### src/rtl/tile_l1_preloader.sv
// tile_l1_preloader: streams a linear word image into the word-interleaved
// tile L1 banks. Word address A goes to bank A % N_MEM_BANKS, row
// A / N_MEM_BANKS. A one-entry holding register decouples the input stream
// from bank grants.
// Optional feature macro: TILE_PRELOAD_CHECKSUM_EN (running sum of granted
// write data on checksum_o; when undefined checksum_o is tied to 0).
module tile_l1_preloader #(
  parameter int N_MEM_BANKS  = 32,
  parameter int N_WORDS_BANK = 8192,
  parameter int DATA_W       = 32,
  localparam int BANK_AW     = $clog2(N_WORDS_BANK),
  localparam int BW          = $clog2(N_MEM_BANKS),
  localparam int AW          = $clog2(N_MEM_BANKS * N_WORDS_BANK),
  localparam int LW          = AW + 1
) (
  input  logic                   clk_i,
  input  logic                   rst_i,
  input  logic                   start_i,
  input  logic [AW-1:0]          base_addr_i,
  input  logic [LW-1:0]          len_i,
  input  logic [DATA_W-1:0]      data_i,
  input  logic                   valid_i,
  output logic                   ready_o,
  output logic [N_MEM_BANKS-1:0] bank_req_o,
  output logic                   bank_we_o,
  output logic [BANK_AW-1:0]     bank_addr_o,
  output logic [DATA_W-1:0]      bank_wdata_o,
  output logic [DATA_W/8-1:0]    bank_be_o,
  input  logic [N_MEM_BANKS-1:0] bank_gnt_i,
  output logic                   busy_o,
  output logic                   done_o,
  output logic                   err_o,
  output logic [DATA_W-1:0]      checksum_o
);

  // Total image capacity, widened so base + len can never overflow the compare.
  localparam logic [LW:0] TOTAL_WORDS = (LW+1)'(N_MEM_BANKS * N_WORDS_BANK);

  typedef enum logic [1:0] {IDLE, LOAD, FINISH} state_t;

  state_t              state, state_nxt;
  logic [AW-1:0]       cur;
  logic [LW-1:0]       rem;
  logic [LW-1:0]       acc_cnt;
  logic                hv;
  logic [DATA_W-1:0]   hdata;
  logic [AW-1:0]       haddr;

  logic [LW:0]         end_addr;
  logic                range_err;
  logic                start_ok;
  logic                gnt_hit;
  logic                accept;

  assign end_addr  = {2'b00, base_addr_i} + {1'b0, len_i};
  assign range_err = end_addr > TOTAL_WORDS;
  assign start_ok  = (state == IDLE) && start_i;

  // Request is a pure function of the holding register, so it is stable
  // for as long as the word waits for its grant.
  assign bank_req_o   = hv ? (N_MEM_BANKS'(1) << haddr[BW-1:0]) : '0;
  assign bank_addr_o  = hv ? haddr[AW-1:BW] : '0;
  assign bank_wdata_o = hv ? hdata : '0;
  assign bank_we_o    = hv;
  assign bank_be_o    = hv ? '1 : '0;

  // Only a grant on the requested bank counts; other grant bits are masked out.
  assign gnt_hit = |(bank_req_o & bank_gnt_i);
  assign accept  = valid_i && ready_o;

  // State register
  always_ff @(posedge clk_i or posedge rst_i) begin
    if (rst_i) state <= IDLE;
    else       state <= state_nxt;
  end

  // Next-state logic
  always_comb begin
    state_nxt = state;
    unique case (state)
      IDLE: begin
        if (start_i) begin
          if (len_i == '0 || range_err) state_nxt = FINISH;
          else                          state_nxt = LOAD;
        end
      end
      LOAD: begin
        if (gnt_hit && rem == LW'(1)) state_nxt = FINISH;
      end
      FINISH:  state_nxt = IDLE;
      default: state_nxt = IDLE;
    endcase
  end

  // Outputs decoded from state; holding slot frees up on the grant cycle
  always_comb begin
    busy_o  = (state == LOAD);
    done_o  = (state == FINISH);
    ready_o = (state == LOAD) && (!hv || gnt_hit) && (acc_cnt != '0);
  end

  // Control counters, holding-slot valid and sticky error
  always_ff @(posedge clk_i or posedge rst_i) begin
    if (rst_i) begin
      cur     <= '0;
      rem     <= '0;
      acc_cnt <= '0;
      hv      <= 1'b0;
      err_o   <= 1'b0;
    end else if (start_ok) begin
      cur     <= base_addr_i;
      rem     <= len_i;
      acc_cnt <= len_i;
      hv      <= 1'b0;
      err_o   <= range_err;
    end else if (state == LOAD) begin
      if (accept) begin
        cur     <= cur + AW'(1);
        acc_cnt <= acc_cnt - LW'(1);
        hv      <= 1'b1;
      end else if (gnt_hit) begin
        hv      <= 1'b0;
      end
      if (gnt_hit) rem <= rem - LW'(1);
    end
  end

  // Holding register payload; qualified by hv so it needs no reset
  always_ff @(posedge clk_i) begin
    if (accept) begin
      hdata <= data_i;
      haddr <= cur;
    end
  end

`ifdef TILE_PRELOAD_CHECKSUM_EN
  logic [DATA_W-1:0] checksum;

  // Running modulo-2^DATA_W sum of every granted write word
  always_ff @(posedge clk_i or posedge rst_i) begin
    if (rst_i)         checksum <= '0;
    else if (start_ok) checksum <= '0;
    else if (gnt_hit)  checksum <= checksum + bank_wdata_o;
  end

  assign checksum_o = checksum;
`else
  assign checksum_o = '0;
`endif

endmodule
### config.mk
export PLATFORM = ihp-sg13g2
export DESIGN_NAME = tile_l1_preloader
export DESIGN_NICKNAME = d
export VERILOG_FILES = /design/src/rtl/tile_l1_preloader.sv
export SDC_FILE = /design/constraint.sdc
export NUM_CORES = 1
export LEC_CHECK = 0
export BUFFER_PORTS_ARGS = -buffer_cell sg13g2_buf_4
export CAP_MARGIN = 25
export CORE_MARGIN = 20
export CORE_UTILIZATION = 59
export CTS_CLUSTER_SIZE = 8
export DETAILED_ROUTE_END_ITERATION = 7
export PLACE_DENSITY = 0.88
export SLEW_MARGIN = 20
export SYNTH_ARGS = -nofsm -noshare
export SYNTH_HDL_FRONTEND = slang
export SYNTH_SLANG_ARGS = --single-unit
### constraint.sdc
create_clock -name clk_i -period 6.7 [get_ports clk_i]
set_clock_uncertainty 0.15 [all_clocks]
set_input_delay 2.01 -clock clk_i [delete_from_list [all_inputs] [get_ports clk_i]]
set_output_delay 2.01 -clock clk_i [all_outputs]
set_load 0.005 [all_outputs]
* Word level (Yosys, flattened, before mapping) *
Cells that the tools add are included.
Widths: inputs -> output; s select.

storage, ports and cells
  ROM bits = 0
  output and inout port bits = 118
  logic and storage cells = 61
  bits of input ports = 105
  bits in latches = 0
  flip-flop bits (word level) = 110
  memories kept = 0
  RAM bits = 0

operators by class
  shift-type cells = 1
  multiply operators = 0
  add/sub/neg operators = 4
  reduce and logical (&&, ||, !) cells = 20
  divide/modulo/power cells = 0
  bitwise operators = 1
  order comparisons = 1
  equality and inequality tests = 5
  multiplexer cells = 21

operator list
  cell                   count
  $mux 19                6
  $mux 32                2
  $mux 18                3
  $sub 19x1->19 const B  2
  $and 32x32->32         1
  $reduce_or 32->1       1
  $shl 1x5->32 const A   1
  $add 18x19->20         1
  $gt 20x19->1 const B   1
  $eq 19x1->1 const B    1
  $logic_not 19->1       1
  $reduce_bool 19->1     1
  $add 18x1->18 const B  1
  $mux 13                1
  $reduce_and 2->1       4
  $mux 2                 3
  $reduce_bool 2->1      3
  $logic_and 1x1->1      5
  $mux 1                 4
  $mux 4                 1
  $pmux 2 s2             1
  $reduce_bool 3->1      1
  $eq 2x1->1 const B     1
  $eq 2x2->1 const B     1
  5 further kinds        6

* Logic depth before layout (Yosys ltp) *
Gate-level depths: netlist of the first run.

  depth after elaboration = 11
  gate-level depth with buffers = 16

* Worst setup path after synthesis of the first run *
OpenSTA, ideal clock, no wires.

  kind = input -> output
  start = input bank_gnt_i[17]
  end = output ready_o
  stages on the path = 6
  arrival = 2734 ps
  setup slack = 1806 ps
  path buffers = 0
  cell sequence = mux2_1 nand4_1 nand3_1 or4_1 nor4_1 a21oi_2

between the ends
  cells in the longest elaborated chain, start to end = 5

RTL lines
  item                            RTL line  source
  start: declaration              29        input logic [N_MEM_BANKS-1:0] bank_gnt_i,
  $and 32x32->32                  68        assign gnt_hit = |(bank_req_o & bank_gnt_i);
  $reduce_or 32->1                68
  $logic_or 1x1->1                99        ready_o = (state == LOAD) && (!hv || gnt_hit) && (acc_cnt != '0);
  $logic_and 1x1->1 (2 in a row)  99
  end: declaration                23        output logic ready_o,

Every way passes these cells.

* Worst setup path in the final report of the first run *
  start = input bank_gnt_i[0]
  end = output ready_o

Same word-level chain as after synthesis.

==> results of run 1 <==
==> power groups by stage <==
stage | sequential (uW) | combinational (uW) | clock (uW)
floorplan | 1430 | 611 | 0
global placement | 1470 | 855 | 0
detailed placement | 1480 | 873 | 0
CTS | 1470 | 889 | 545
global route | 1500 | 980 | 568
finish | 1470 | 892 | 538
==> stage by stage <==
step | util | area, um2 | power [uW] | setup slack, ns | hold WS (ns)
floorplan | - | 14500 | 2040 | 1.81 | 0.111
global placement | 0.740 | 16700 | 2320 | 1.50 | 0.120
detailed placement | 0.740 | 16700 | 2350 | 1.49 | 0.125
CTS | 0.774 | 17500 | 2910 | 1.48 | 0.133
global route | 0.774 | 17500 | 3050 | 1.32 | 0.153
finish | 0.774 | 17500 | 2900 | 1.49 | 0.132
==> state kept, by name, summed over array words and instances, names as in the netlist <==
| signal | cells |
|---|---|
| acc_cnt | 19 |
| bank_we_o | 1 |
| cur | 18 |
| err_o | 1 |
| haddr | 18 |
| hdata | 32 |
| rem | 19 |
| state | 2 |
==> per-layer routing <==
metal | up-vias | routed length, um | GRT usage
Metal4 | 0 | 1600 | 0.00180
Metal1 | 3779 | - | -
Metal5 | - | 0 | 0
Metal3 | 281 | 15100 | 0.186
Metal2 | 3336 | 16900 | 0.297
==> how the worst max path moves through the flow <==
stage	to	slack (ns)	cells after the start
CTS	ready_o	1.48	8
global route	ready_o	1.32	8
finish	ready_o	1.49	8
global placement	ready_o	1.50	8
floorplan	ready_o	1.81	6
detailed placement	ready_o	1.49	8
==> cell usage in the layout (no fill, tap or decap), types with 19 or more instances in the layout <==
master,instances
dfrbpq_1,110
o21ai_1,93
tielo,32
nor2b_1,19
buf_1,67
nand3_1,35
buf_4,190
a21oi_1,37
nand2_1,89
xnor2_1,26
nor4_1,21
mux2_1,52
nor3_1,37
nor2_1,74
inv_1,38
and2_1,65
tiehi,50
a21o_1,21
==> area by class of cell <==
| class | count | area share |
|---|---|---|
| repair buffers | 257 | 0.186 |
| inverters | 36 | 0.0112 |
| flip-flops and latches | 110 | 0.309 |
| clock buffers | 17 | 0.0429 |
| tie cells | 82 | 0.0341 |
| multi-input cells | 707 | 0.417 |
| clock inverters | 2 | 0.000623 |
==> cells by family (layout without fill, tap and decap cells) <==
| kind of cell | Yosys count | in the layout | synth area share |
|---|---|---|---|
| XOR/XNOR | 40 | 40 | 0.0417 |
| buffers and inverters | 154 | 312 | 0.0895 |
| AO/OA/AOI/OAI | 187 | 187 | 0.137 |
| AND/OR/NAND/NOR | 427 | 427 | 0.275 |
| multiplexers | 53 | 53 | 0.0692 |
| flip-flops | 110 | 110 | 0.387 |
| other | 2 | 82 | 0.00104 |
==> critical path: cells and delay by family <==
family                 cells  cell delay, ns
and+or+nand+nor            4            0.64
buffers and inverters      2            0.16
AOI/OAI and AO/OA          1            0.13
muxes                      1            0.12
==> summary.md, run 1 <==
| Metric | Value |
|---|---|
| WP data arrival | 3.05 ns |
| Sequential share of power | 0.508 |
| Hold Crit Class | reg -> reg |
| Synth Warn # | 1 |
| Sw power | 774 uW |
| Drt wl/cell | 27.7 um |
| Worst Hold End | haddr[16] |
| Register Area | 5390 um2 |
| Mapped Area | 13900 um2 |
| Combinational power share | 0.307 |
| Die area | 37500 um2 |
| Power density over cell area | 166 nW/um2 |
| Min cycle time layout | 5.21 ns |
| # Taps | 0 |
| CP max stage cell | nor4_1 |
| Final non-filler cell total | 1211 |
| Status | finished with violations |
| Remaining global-route overflow | 0 |
| Die X | 194 um |
| Initial Util | 0.617 |
| Worst setup EP type | output port |
| Hold Startpoint | haddr[16] |
| Initial antenna violation count | 0 |
| Flop2flop setup slack | 3.86 ns |
| Setup tns final | 0 ns |
| Vias per inst | 6.11 |
| Yosys reg bits | 110 |
| Row count | 39 |
| First drt pass iteration count | 4 |
| Antenna viol nets, final | 0 |
| Rel. slew slack | 0.839 |
| Fraction of layout cells with a size suffix above 1 | 0.188 |
| Internal | 2130 uW |
| Max-fanout violation count | 1 |
| Clock Path Buffers | 2 |
| Overall Global Routing Usage | 0.118 |
| Max-cap viol count | 0 |
| Final Cycle Share | 0.778 |
| Worst Reg-to-Reg Cells | 15 |
| Gates resized, CTS repair | 0 |
| Post-synth top cells | dfrbpq_1 (110), o21ai_1 (93), nand2_1 (89) |
| Largest area contributor in the netlist | dfrbpq_1 |
| Crit path required time | 4.54 ns |
| Hold-fix buffers, CTS | 0 |
| Clk sink count | 110 |
| Slowest stage delay, CP | 0.27 ns |
| Vias in the first global route | 7262 |
| Setup violators final | 0 |
| Die Ht | 194 um |
| # diodes | 0 |
| Leakage | 0.456 uW |
| Crit path cell chain | buf_4 > mux2_1 > nand3_1 > nand3_1 > or4_1 > nor4_1 > a21oi_2 > buf_4 |
| Worst-margin pin slew | 0.403 ns |
| Cell count after synthesis | 973 |
| Area of the multi-input gates | 7280 um2 |
| Fin. Hold Viols | 0 |
| Fmax | 0.192 GHz |
| Fill count | 975 |
| Reg-to-Reg Start | haddr[4] |
| Failing checks | max-fanout violations |
| I/O pins | 223 |
| Post-Route WL | 33.6 mm |
| # DRC | 0 |
| Core box area | 22600 um2 |
| Vias | 7396 |
| Gpl congestion | 0.561 |
| TritonCTS Buffers | 17 |
| Placed Cells | 1192 |
| Dpl hpwl | 27.4 mm |
| Post-Syn Area per Cell | 14.3 um2 |
| Max-slew violation count | 0 |
| First-pass GRT wire length | 50.7 mm |
| Port bufs | 190 |
| Seq/Total Area, Yosys | 0.387 |
| Nets | 1316 |
| Area Overhead vs Synth | 25.4% |
| Htree depth | 4 |
| Most numerous cell in the Yosys netlist | dfrbpq_1 |
| Worst-path clk slew | 0.03 ns |
| Clock Latency Late Sink | 0.30 ns |
| Reg-to-Reg End | cur[17] |
| CTS tree | done |
| Post-CTS setup buffers | 0 |
| Switch share | 0.267 |
| Hold depth | 2 |
| Largest net degree at the start of global routing | 17 |
| Drt initial violations | 539 |
| Setup CP Type | in -> out |
| Synth area leaders | dfrbpq_1 (39%), mux2_1 (6.8%), o21ai_1 (6.1%) |
| Distinct cells, synth | 42 |
| Worst vdd ir | 0.00272 V |
| Top cell type's share of synthesized area | 0.387 |
| Dominant synthesized flop cell | dfrbpq_1 |
| Worst-path fanout max | 3 |
| RSZ-0062 raised after global routing | no |
| Root Driver | buf_8 |
| Startpoint types | primary input |
| Clk pwr share | 0.185 |
| Worst Setup SP | bank_gnt_i[0] |
Power figures use the tool's default switching activity.
==> inputs of run 2 (changes only) <==
--- a/config.mk
+++ b/config.mk
@@ -8,10 +8,10 @@
 export BUFFER_PORTS_ARGS = -buffer_cell sg13g2_buf_4
 export CAP_MARGIN = 25
 export CORE_MARGIN = 20
-export CORE_UTILIZATION = 59
+export CORE_UTILIZATION = 50
 export CTS_CLUSTER_SIZE = 8
 export DETAILED_ROUTE_END_ITERATION = 7
-export PLACE_DENSITY = 0.88
+export PLACE_DENSITY = 0.79
 export SLEW_MARGIN = 20
 export SYNTH_ARGS = -nofsm -noshare
 export SYNTH_HDL_FRONTEND = slang
==> constraint.sdc (replaced) <==
create_clock -name clk_i -period 4.7 [get_ports clk_i]
set_clock_uncertainty 0.15 [all_clocks]
set_input_delay 1.41 -clock clk_i [delete_from_list [all_inputs] [get_ports clk_i]]
set_output_delay 1.41 -clock clk_i [all_outputs]
set_load 0.005 [all_outputs]
==> run 2 against run 1 <==
Final cell count is essentially flat; critical path depth is the same; utilization shrank 13 points; sequential share of layout area is essentially flat; critical endpoint unchanged; setup slack lost 0.78 ns; global-route usage shrank 1.4 points; final area is essentially flat; first-iteration DRC count shrank 32%; worst hold slack lost 0.00071 ns; the run still ends with max-fanout violations unresolved.
==> summary.md, run 2 (synthesis results as in run 1) <==
| Metric | Value |
|---|---|
| Max reg flops | 32 |
| Max-slew violation count | 0 |
| Max-cap viol count | 0 |
| Antenna viol nets, final | 0 |
| Post-CTS setup buffers | 0 |
| Setup CP Type | in -> out |
| Crit path required time | 3.14 ns |
| First-pass GRT wire length | 50.6 mm |
| Nets | 1317 |
| Fin. Hold Viols | 0 |
| Largest net degree at the start of global routing | 17 |
| Leakage | 0.726 uW |
| Port bufs | 190 |
| Commonest non-fill, non-tap cells in the layout | buf_4 (190), dfrbpq_1 (110), o21ai_1 (93) |
| WP data arrival | 2.44 ns |
| Setup tns final | 0 ns |
| Power density over cell area | 237 nW/um2 |
| Min cycle time layout | 4.00 ns |
| WP depth | 8 |
| Worst-margin pin slew | 0.438 ns |
| Fmax | 0.250 GHz |
| Most common cell after layout, fill and taps aside | buf_4 |
| Row count | 43 |
| Root Driver | buf_8 |
| Setup violators final | 0 |
| Gpl congestion | 0.563 |
| Final Cycle Share | 0.851 |
| Vias in the first global route | 7275 |
| Crit path cell chain | buf_4 > mux2_1 > nand4_1 > nand3_1 > or4_1 > nor4_1 > a21oi_2 > buf_4 |
| # DRC | 0 |
| Die X | 207 um |
| Fin worst setup slack | 0.700 ns |
| First drt pass iteration count | 5 |
| Post-Route WL | 33.7 mm |
| Htree depth | 4 |
| Overall Global Routing Usage | 0.104 |
| Register Area | 5390 um2 |
| Initial Util | 0.515 |
| Rel. slew slack | 0.825 |
| Drt initial violations | 366 |
| Status | finished with violations |
| Initial antenna violation count | 0 |
| TritonCTS Buffers | 17 |
| Clock Path Buffers | 2 |
| RSZ-0062 raised after global routing | no |
| Crit-path leading delay family | simple AND/OR/NAND/NOR gates |
| I/O pins | 223 |
| Worst setup EP type | output port |
| Vias per inst | 6.04 |
| Worst Reg-to-Reg Cells | 13 |
| Gates resized, CTS repair | 0 |
| Worst-path fanout max | 3 |
| Clk sink count | 110 |
| Largest regs | hdata: 32 flops, acc_cnt: 19 flops, rem: 19 flops |
| Core box area | 27100 um2 |
| Reg with most FFs | hdata |
| Startpoint types | primary input |
| Area of the multi-input gates | 7280 um2 |
| Area Overhead vs Synth | 25.4% |
| Hold depth | 2 |
| # diodes | 0 |
| CP max stage cell | nor4_1 |
| Dpl hpwl | 28.1 mm |
| Hold-fix buffers, CTS | 0 |
| Hold Crit Class | reg -> reg |
| # Taps | 0 |
| Vias | 7322 |
| Die area | 42800 um2 |
| Fill count | 1373 |
| Failing checks | max-fanout violations |
| Max-fanout violation count | 1 |
| WP buf/inv | 2 |
| CTS tree | done |
| Slowest stage delay, CP | 0.26 ns |
| Post-placement worst setup slack | 0.690 ns |
| Fraction of layout cells with a size suffix above 1 | 0.188 |
| Most frequent CP cell | buf_4 |
| Die Ht | 207 um |
| Clock Latency Late Sink | 0.30 ns |
| Worst-path clk slew | 0.03 ns |
| Worst vdd ir | 0.00274 V |
| Remaining global-route overflow | 0 |
| Drt wl/cell | 27.8 um |
[run 2: area by class of cell]
class	count	share of cell area
multi-input cells	707	0.417
repair buffers	258	0.186
flip-flops and latches	110	0.308
clock buffers	17	0.0429
clock inverters	2	0.000623
inverters	36	0.0112
tie cells	82	0.0341
[run 2: stage by stage]
stage	util	hold WS, ns	power [uW]	std cells	area, um2
finish	0.645	0.131	4130	1212	17500
global route	0.645	0.151	4350	1212	17500
CTS	0.645	0.134	4150	1212	17500
detailed placement	0.617	0.126	3360	1193	16700
global placement	0.617	0.122	3320	1193	16700
floorplan	-	0.111	2900	1053	14500
[run 2: tightest hold or removal path: cells and delay by family (launching register included)]
| family | cells | cell delay [ns] |
|---|---|---|
| AOI/OAI and AO/OA | 1 | 0.04 |
| DFF | 1 | 0.17 |
| and+or+nand+nor | 1 | 0.04 |
[run 2: routing by layer]
layer / routed length [um] / track usage
Metal3: 15600 / 0.169
Metal5: 0 / 0
Metal4: 1180 / 0.00157
Metal2: 17000 / 0.254
[run 2: where the power goes]
part | switching [uW] | internal (uW)
combinational | 630 | 636
sequential | 209 | 1890
clock | 258 | 511
[run 2: worst paths after layout]
check	from	end	slack [ns]
worst max-delay path	bank_gnt_i[21]	ready_o	0.70
worst min-delay path	haddr[16]	haddr[16]	0.13
worst max register to register	bank_we_o	hdata[16]	1.82
worst min register to register	haddr[16]	haddr[16]	0.13
max in group asynchronous	rst_i	rem[8]	2.44
min in group asynchronous	rst_i	acc_cnt[4]	1.23
==> inputs of run 3 (changes only) <==
--- a/config.mk
+++ b/config.mk
@@ -7,11 +7,11 @@
 export LEC_CHECK = 0
 export BUFFER_PORTS_ARGS = -buffer_cell sg13g2_buf_4
 export CAP_MARGIN = 25
-export CORE_MARGIN = 20
 export CORE_UTILIZATION = 50
 export CTS_CLUSTER_SIZE = 8
 export DETAILED_ROUTE_END_ITERATION = 7
 export PLACE_DENSITY = 0.79
+export RECOVER_POWER = 100
 export SLEW_MARGIN = 20
 export SYNTH_ARGS = -nofsm -noshare
 export SYNTH_HDL_FRONTEND = slang
==> constraint.sdc (replaced) <==
create_clock -name clk_i -period 3.5 [get_ports clk_i]
set_clock_uncertainty 0.15 [all_clocks]
set_input_delay 1.05 -clock clk_i [delete_from_list [all_inputs] [get_ports clk_i]]
set_output_delay 1.05 -clock clk_i [all_outputs]
set_load 0.005 [all_outputs]
==> run 3 against run 2 <==
The run still ends with max-fanout violations unresolved; sequential power up 34%; power increased by 32%; utilization shrank 0.31 points; clock power grew 35%; via count is 0.11% lower; register-to-register slack worse by 0.92 ns; critical endpoint unchanged; largest cell class unchanged; largest power group unchanged.
==> summary.md, run 3 (synthesis results as in run 1) <==
| Metric | Value |
|---|---|
| Dpl hpwl | 27.6 mm |
| Row count | 43 |
| # diodes | 0 |
| Leakage | 0.708 uW |
| Commonest non-fill, non-tap cells in the layout | dfrbpq_1 (110), buf_4 (105), o21ai_1 (93) |
| Final Cycle Share | 0.937 |
| Max-slew violation count | 0 |
| Rel. slew slack | 0.840 |
| Setup CP Type | in -> out |
| Root Driver | buf_8 |
| Post-CTS setup buffers | 0 |
| Die X | 202 um |
| Power density over cell area | 315 nW/um2 |
| Status | finished with violations |
| Worst-path clk slew | 0.03 ns |
| # DRC | 0 |
| Gates resized, CTS repair | 0 |
| Initial Util | 0.515 |
| Max-fanout violation count | 1 |
| Failing checks | max-fanout violations |
| Startpoint types | primary input |
| Nets | 1322 |
| Most common cell after layout, fill and taps aside | dfrbpq_1 |
| Fill count | 1412 |
| Fraction of layout cells with a size suffix above 1 | 0.112 |
| Vias per inst | 6.01 |
| Reg-to-Reg End | cur[17] |
| WP data arrival | 2.08 ns |
| Remaining global-route overflow | 0 |
| Clock Path Buffers | 2 |
| Port bufs | 190 |
| Largest net degree at the start of global routing | 17 |
| Antenna viol nets, final | 0 |
| Post-Route WL | 33.0 mm |
| Worst-path fanout max | 3 |
| Core box area | 27100 um2 |
| CP Capture Point | ready_o |
| Worst-margin pin slew | 0.401 ns |
| Htree depth | 4 |
| Gpl congestion | 0.624 |
| Hold-fix buffers, CTS | 0 |
| Max-cap viol count | 0 |
| Worst vdd ir | 0.00570 V |
| Setup violators final | 0 |
| First-pass GRT wire length | 50.9 mm |
| Hold Crit Class | reg -> reg |
| Die area | 40800 um2 |
| # Taps | 0 |
| Drt initial violations | 450 |
| Vias in the first global route | 7315 |
| Tot Pwr | 5470 uW |
| Reg with most FFs | hdata |
| Fin. Hold Viols | 0 |
| Largest regs | hdata: 32 flops, acc_cnt: 19 flops, rem: 19 flops |
| Worst setup EP type | output port |
| Setup tns final | 0 ns |
| Min cycle time layout | 3.28 ns |
| I/O pins | 223 |
| TritonCTS Buffers | 17 |
| Reg-to-Reg Start | haddr[4] |
| RSZ-0062 raised after global routing | no |
| Drt wl/cell | 27.1 um |
| Overall Global Routing Usage | 0.107 |
| Crit path required time | 2.30 ns |
| Flop2flop setup slack | 0.90 ns |
| Clock Latency Late Sink | 0.30 ns |
| Final non-filler cell total | 1217 |
| Worst Reg-to-Reg Cells | 13 |
| Clk sink count | 110 |
| Fmax | 0.305 GHz |
| First drt pass iteration count | 5 |
| CTS tree | done |
| Max reg flops | 32 |
| Initial antenna violation count | 0 |
| Vias | 7314 |
| Hold depth | 2 |
| Placed Cells | 1198 |
| Die Ht | 202 um |
| Worst Setup SP | bank_gnt_i[16] |
| Area Overhead vs Synth | 24.8% |
-- run 3: report_power, final --
part           internal (uW)  switching, uW  total, uW
clock                    686            349       1040
sequential              2540            278       2810
combinational            801            822       1620
-- run 3: metrics by stage --
| stage | hold slack, ns | utilization | setup WS [ns] | area [um2] |
|---|---|---|---|---|
| final | 0.133 | 0.642 | 0.221 | 17400 |
| after global routing | 0.150 | 0.642 | 0.125 | 17400 |
| after CTS | 0.136 | 0.647 | 0.194 | 17500 |
| after detailed placement | 0.126 | 0.619 | 0.203 | 16800 |
| after global placement | 0.121 | 0.619 | 0.212 | 16800 |
| after floorplan | 0.111 | - | 0.526 | 14500 |
-- run 3: layout make-up --
type                    instances  area [um2]  share of cell area
tie cells                      82         595              0.0342
flip-flops and latches        110        5390               0.310
clock inverters                 2        10.9            0.000626
repair buffers                263        3200               0.184
multi-input cells             707        7250               0.417
clock buffers                  17         749              0.0431
inverters                      36         196              0.0113
-- run 3: how the worst min path moves through the flow --
stage | from | endpoint | slack, ns
after floorplan | haddr[10] | haddr[10] | 0.11
after global placement | haddr[15] | haddr[15] | 0.12
after detailed placement | haddr[5] | haddr[5] | 0.13
after CTS | haddr[15] | haddr[15] | 0.14
after global routing | haddr[5] | haddr[5] | 0.15
final | haddr[15] | haddr[15] | 0.13
-- run 3: routing by layer --
layer	vias up	routed length (um)	global-route usage
Metal1	3790	-	-
Metal2	3316	16800	0.266
Metal3	206	15000	0.171
Metal4	2	1160	0.00119
Metal5	-	1	0
-- run 3: critical path: stages --
cell	delay, ns
buf_4	0.06
mux2_1	0.12
nand3_1	0.05
nand3_1	0.10
or4_1	0.24
nor4_1	0.24
a21oi_2	0.13
buf_4	0.10
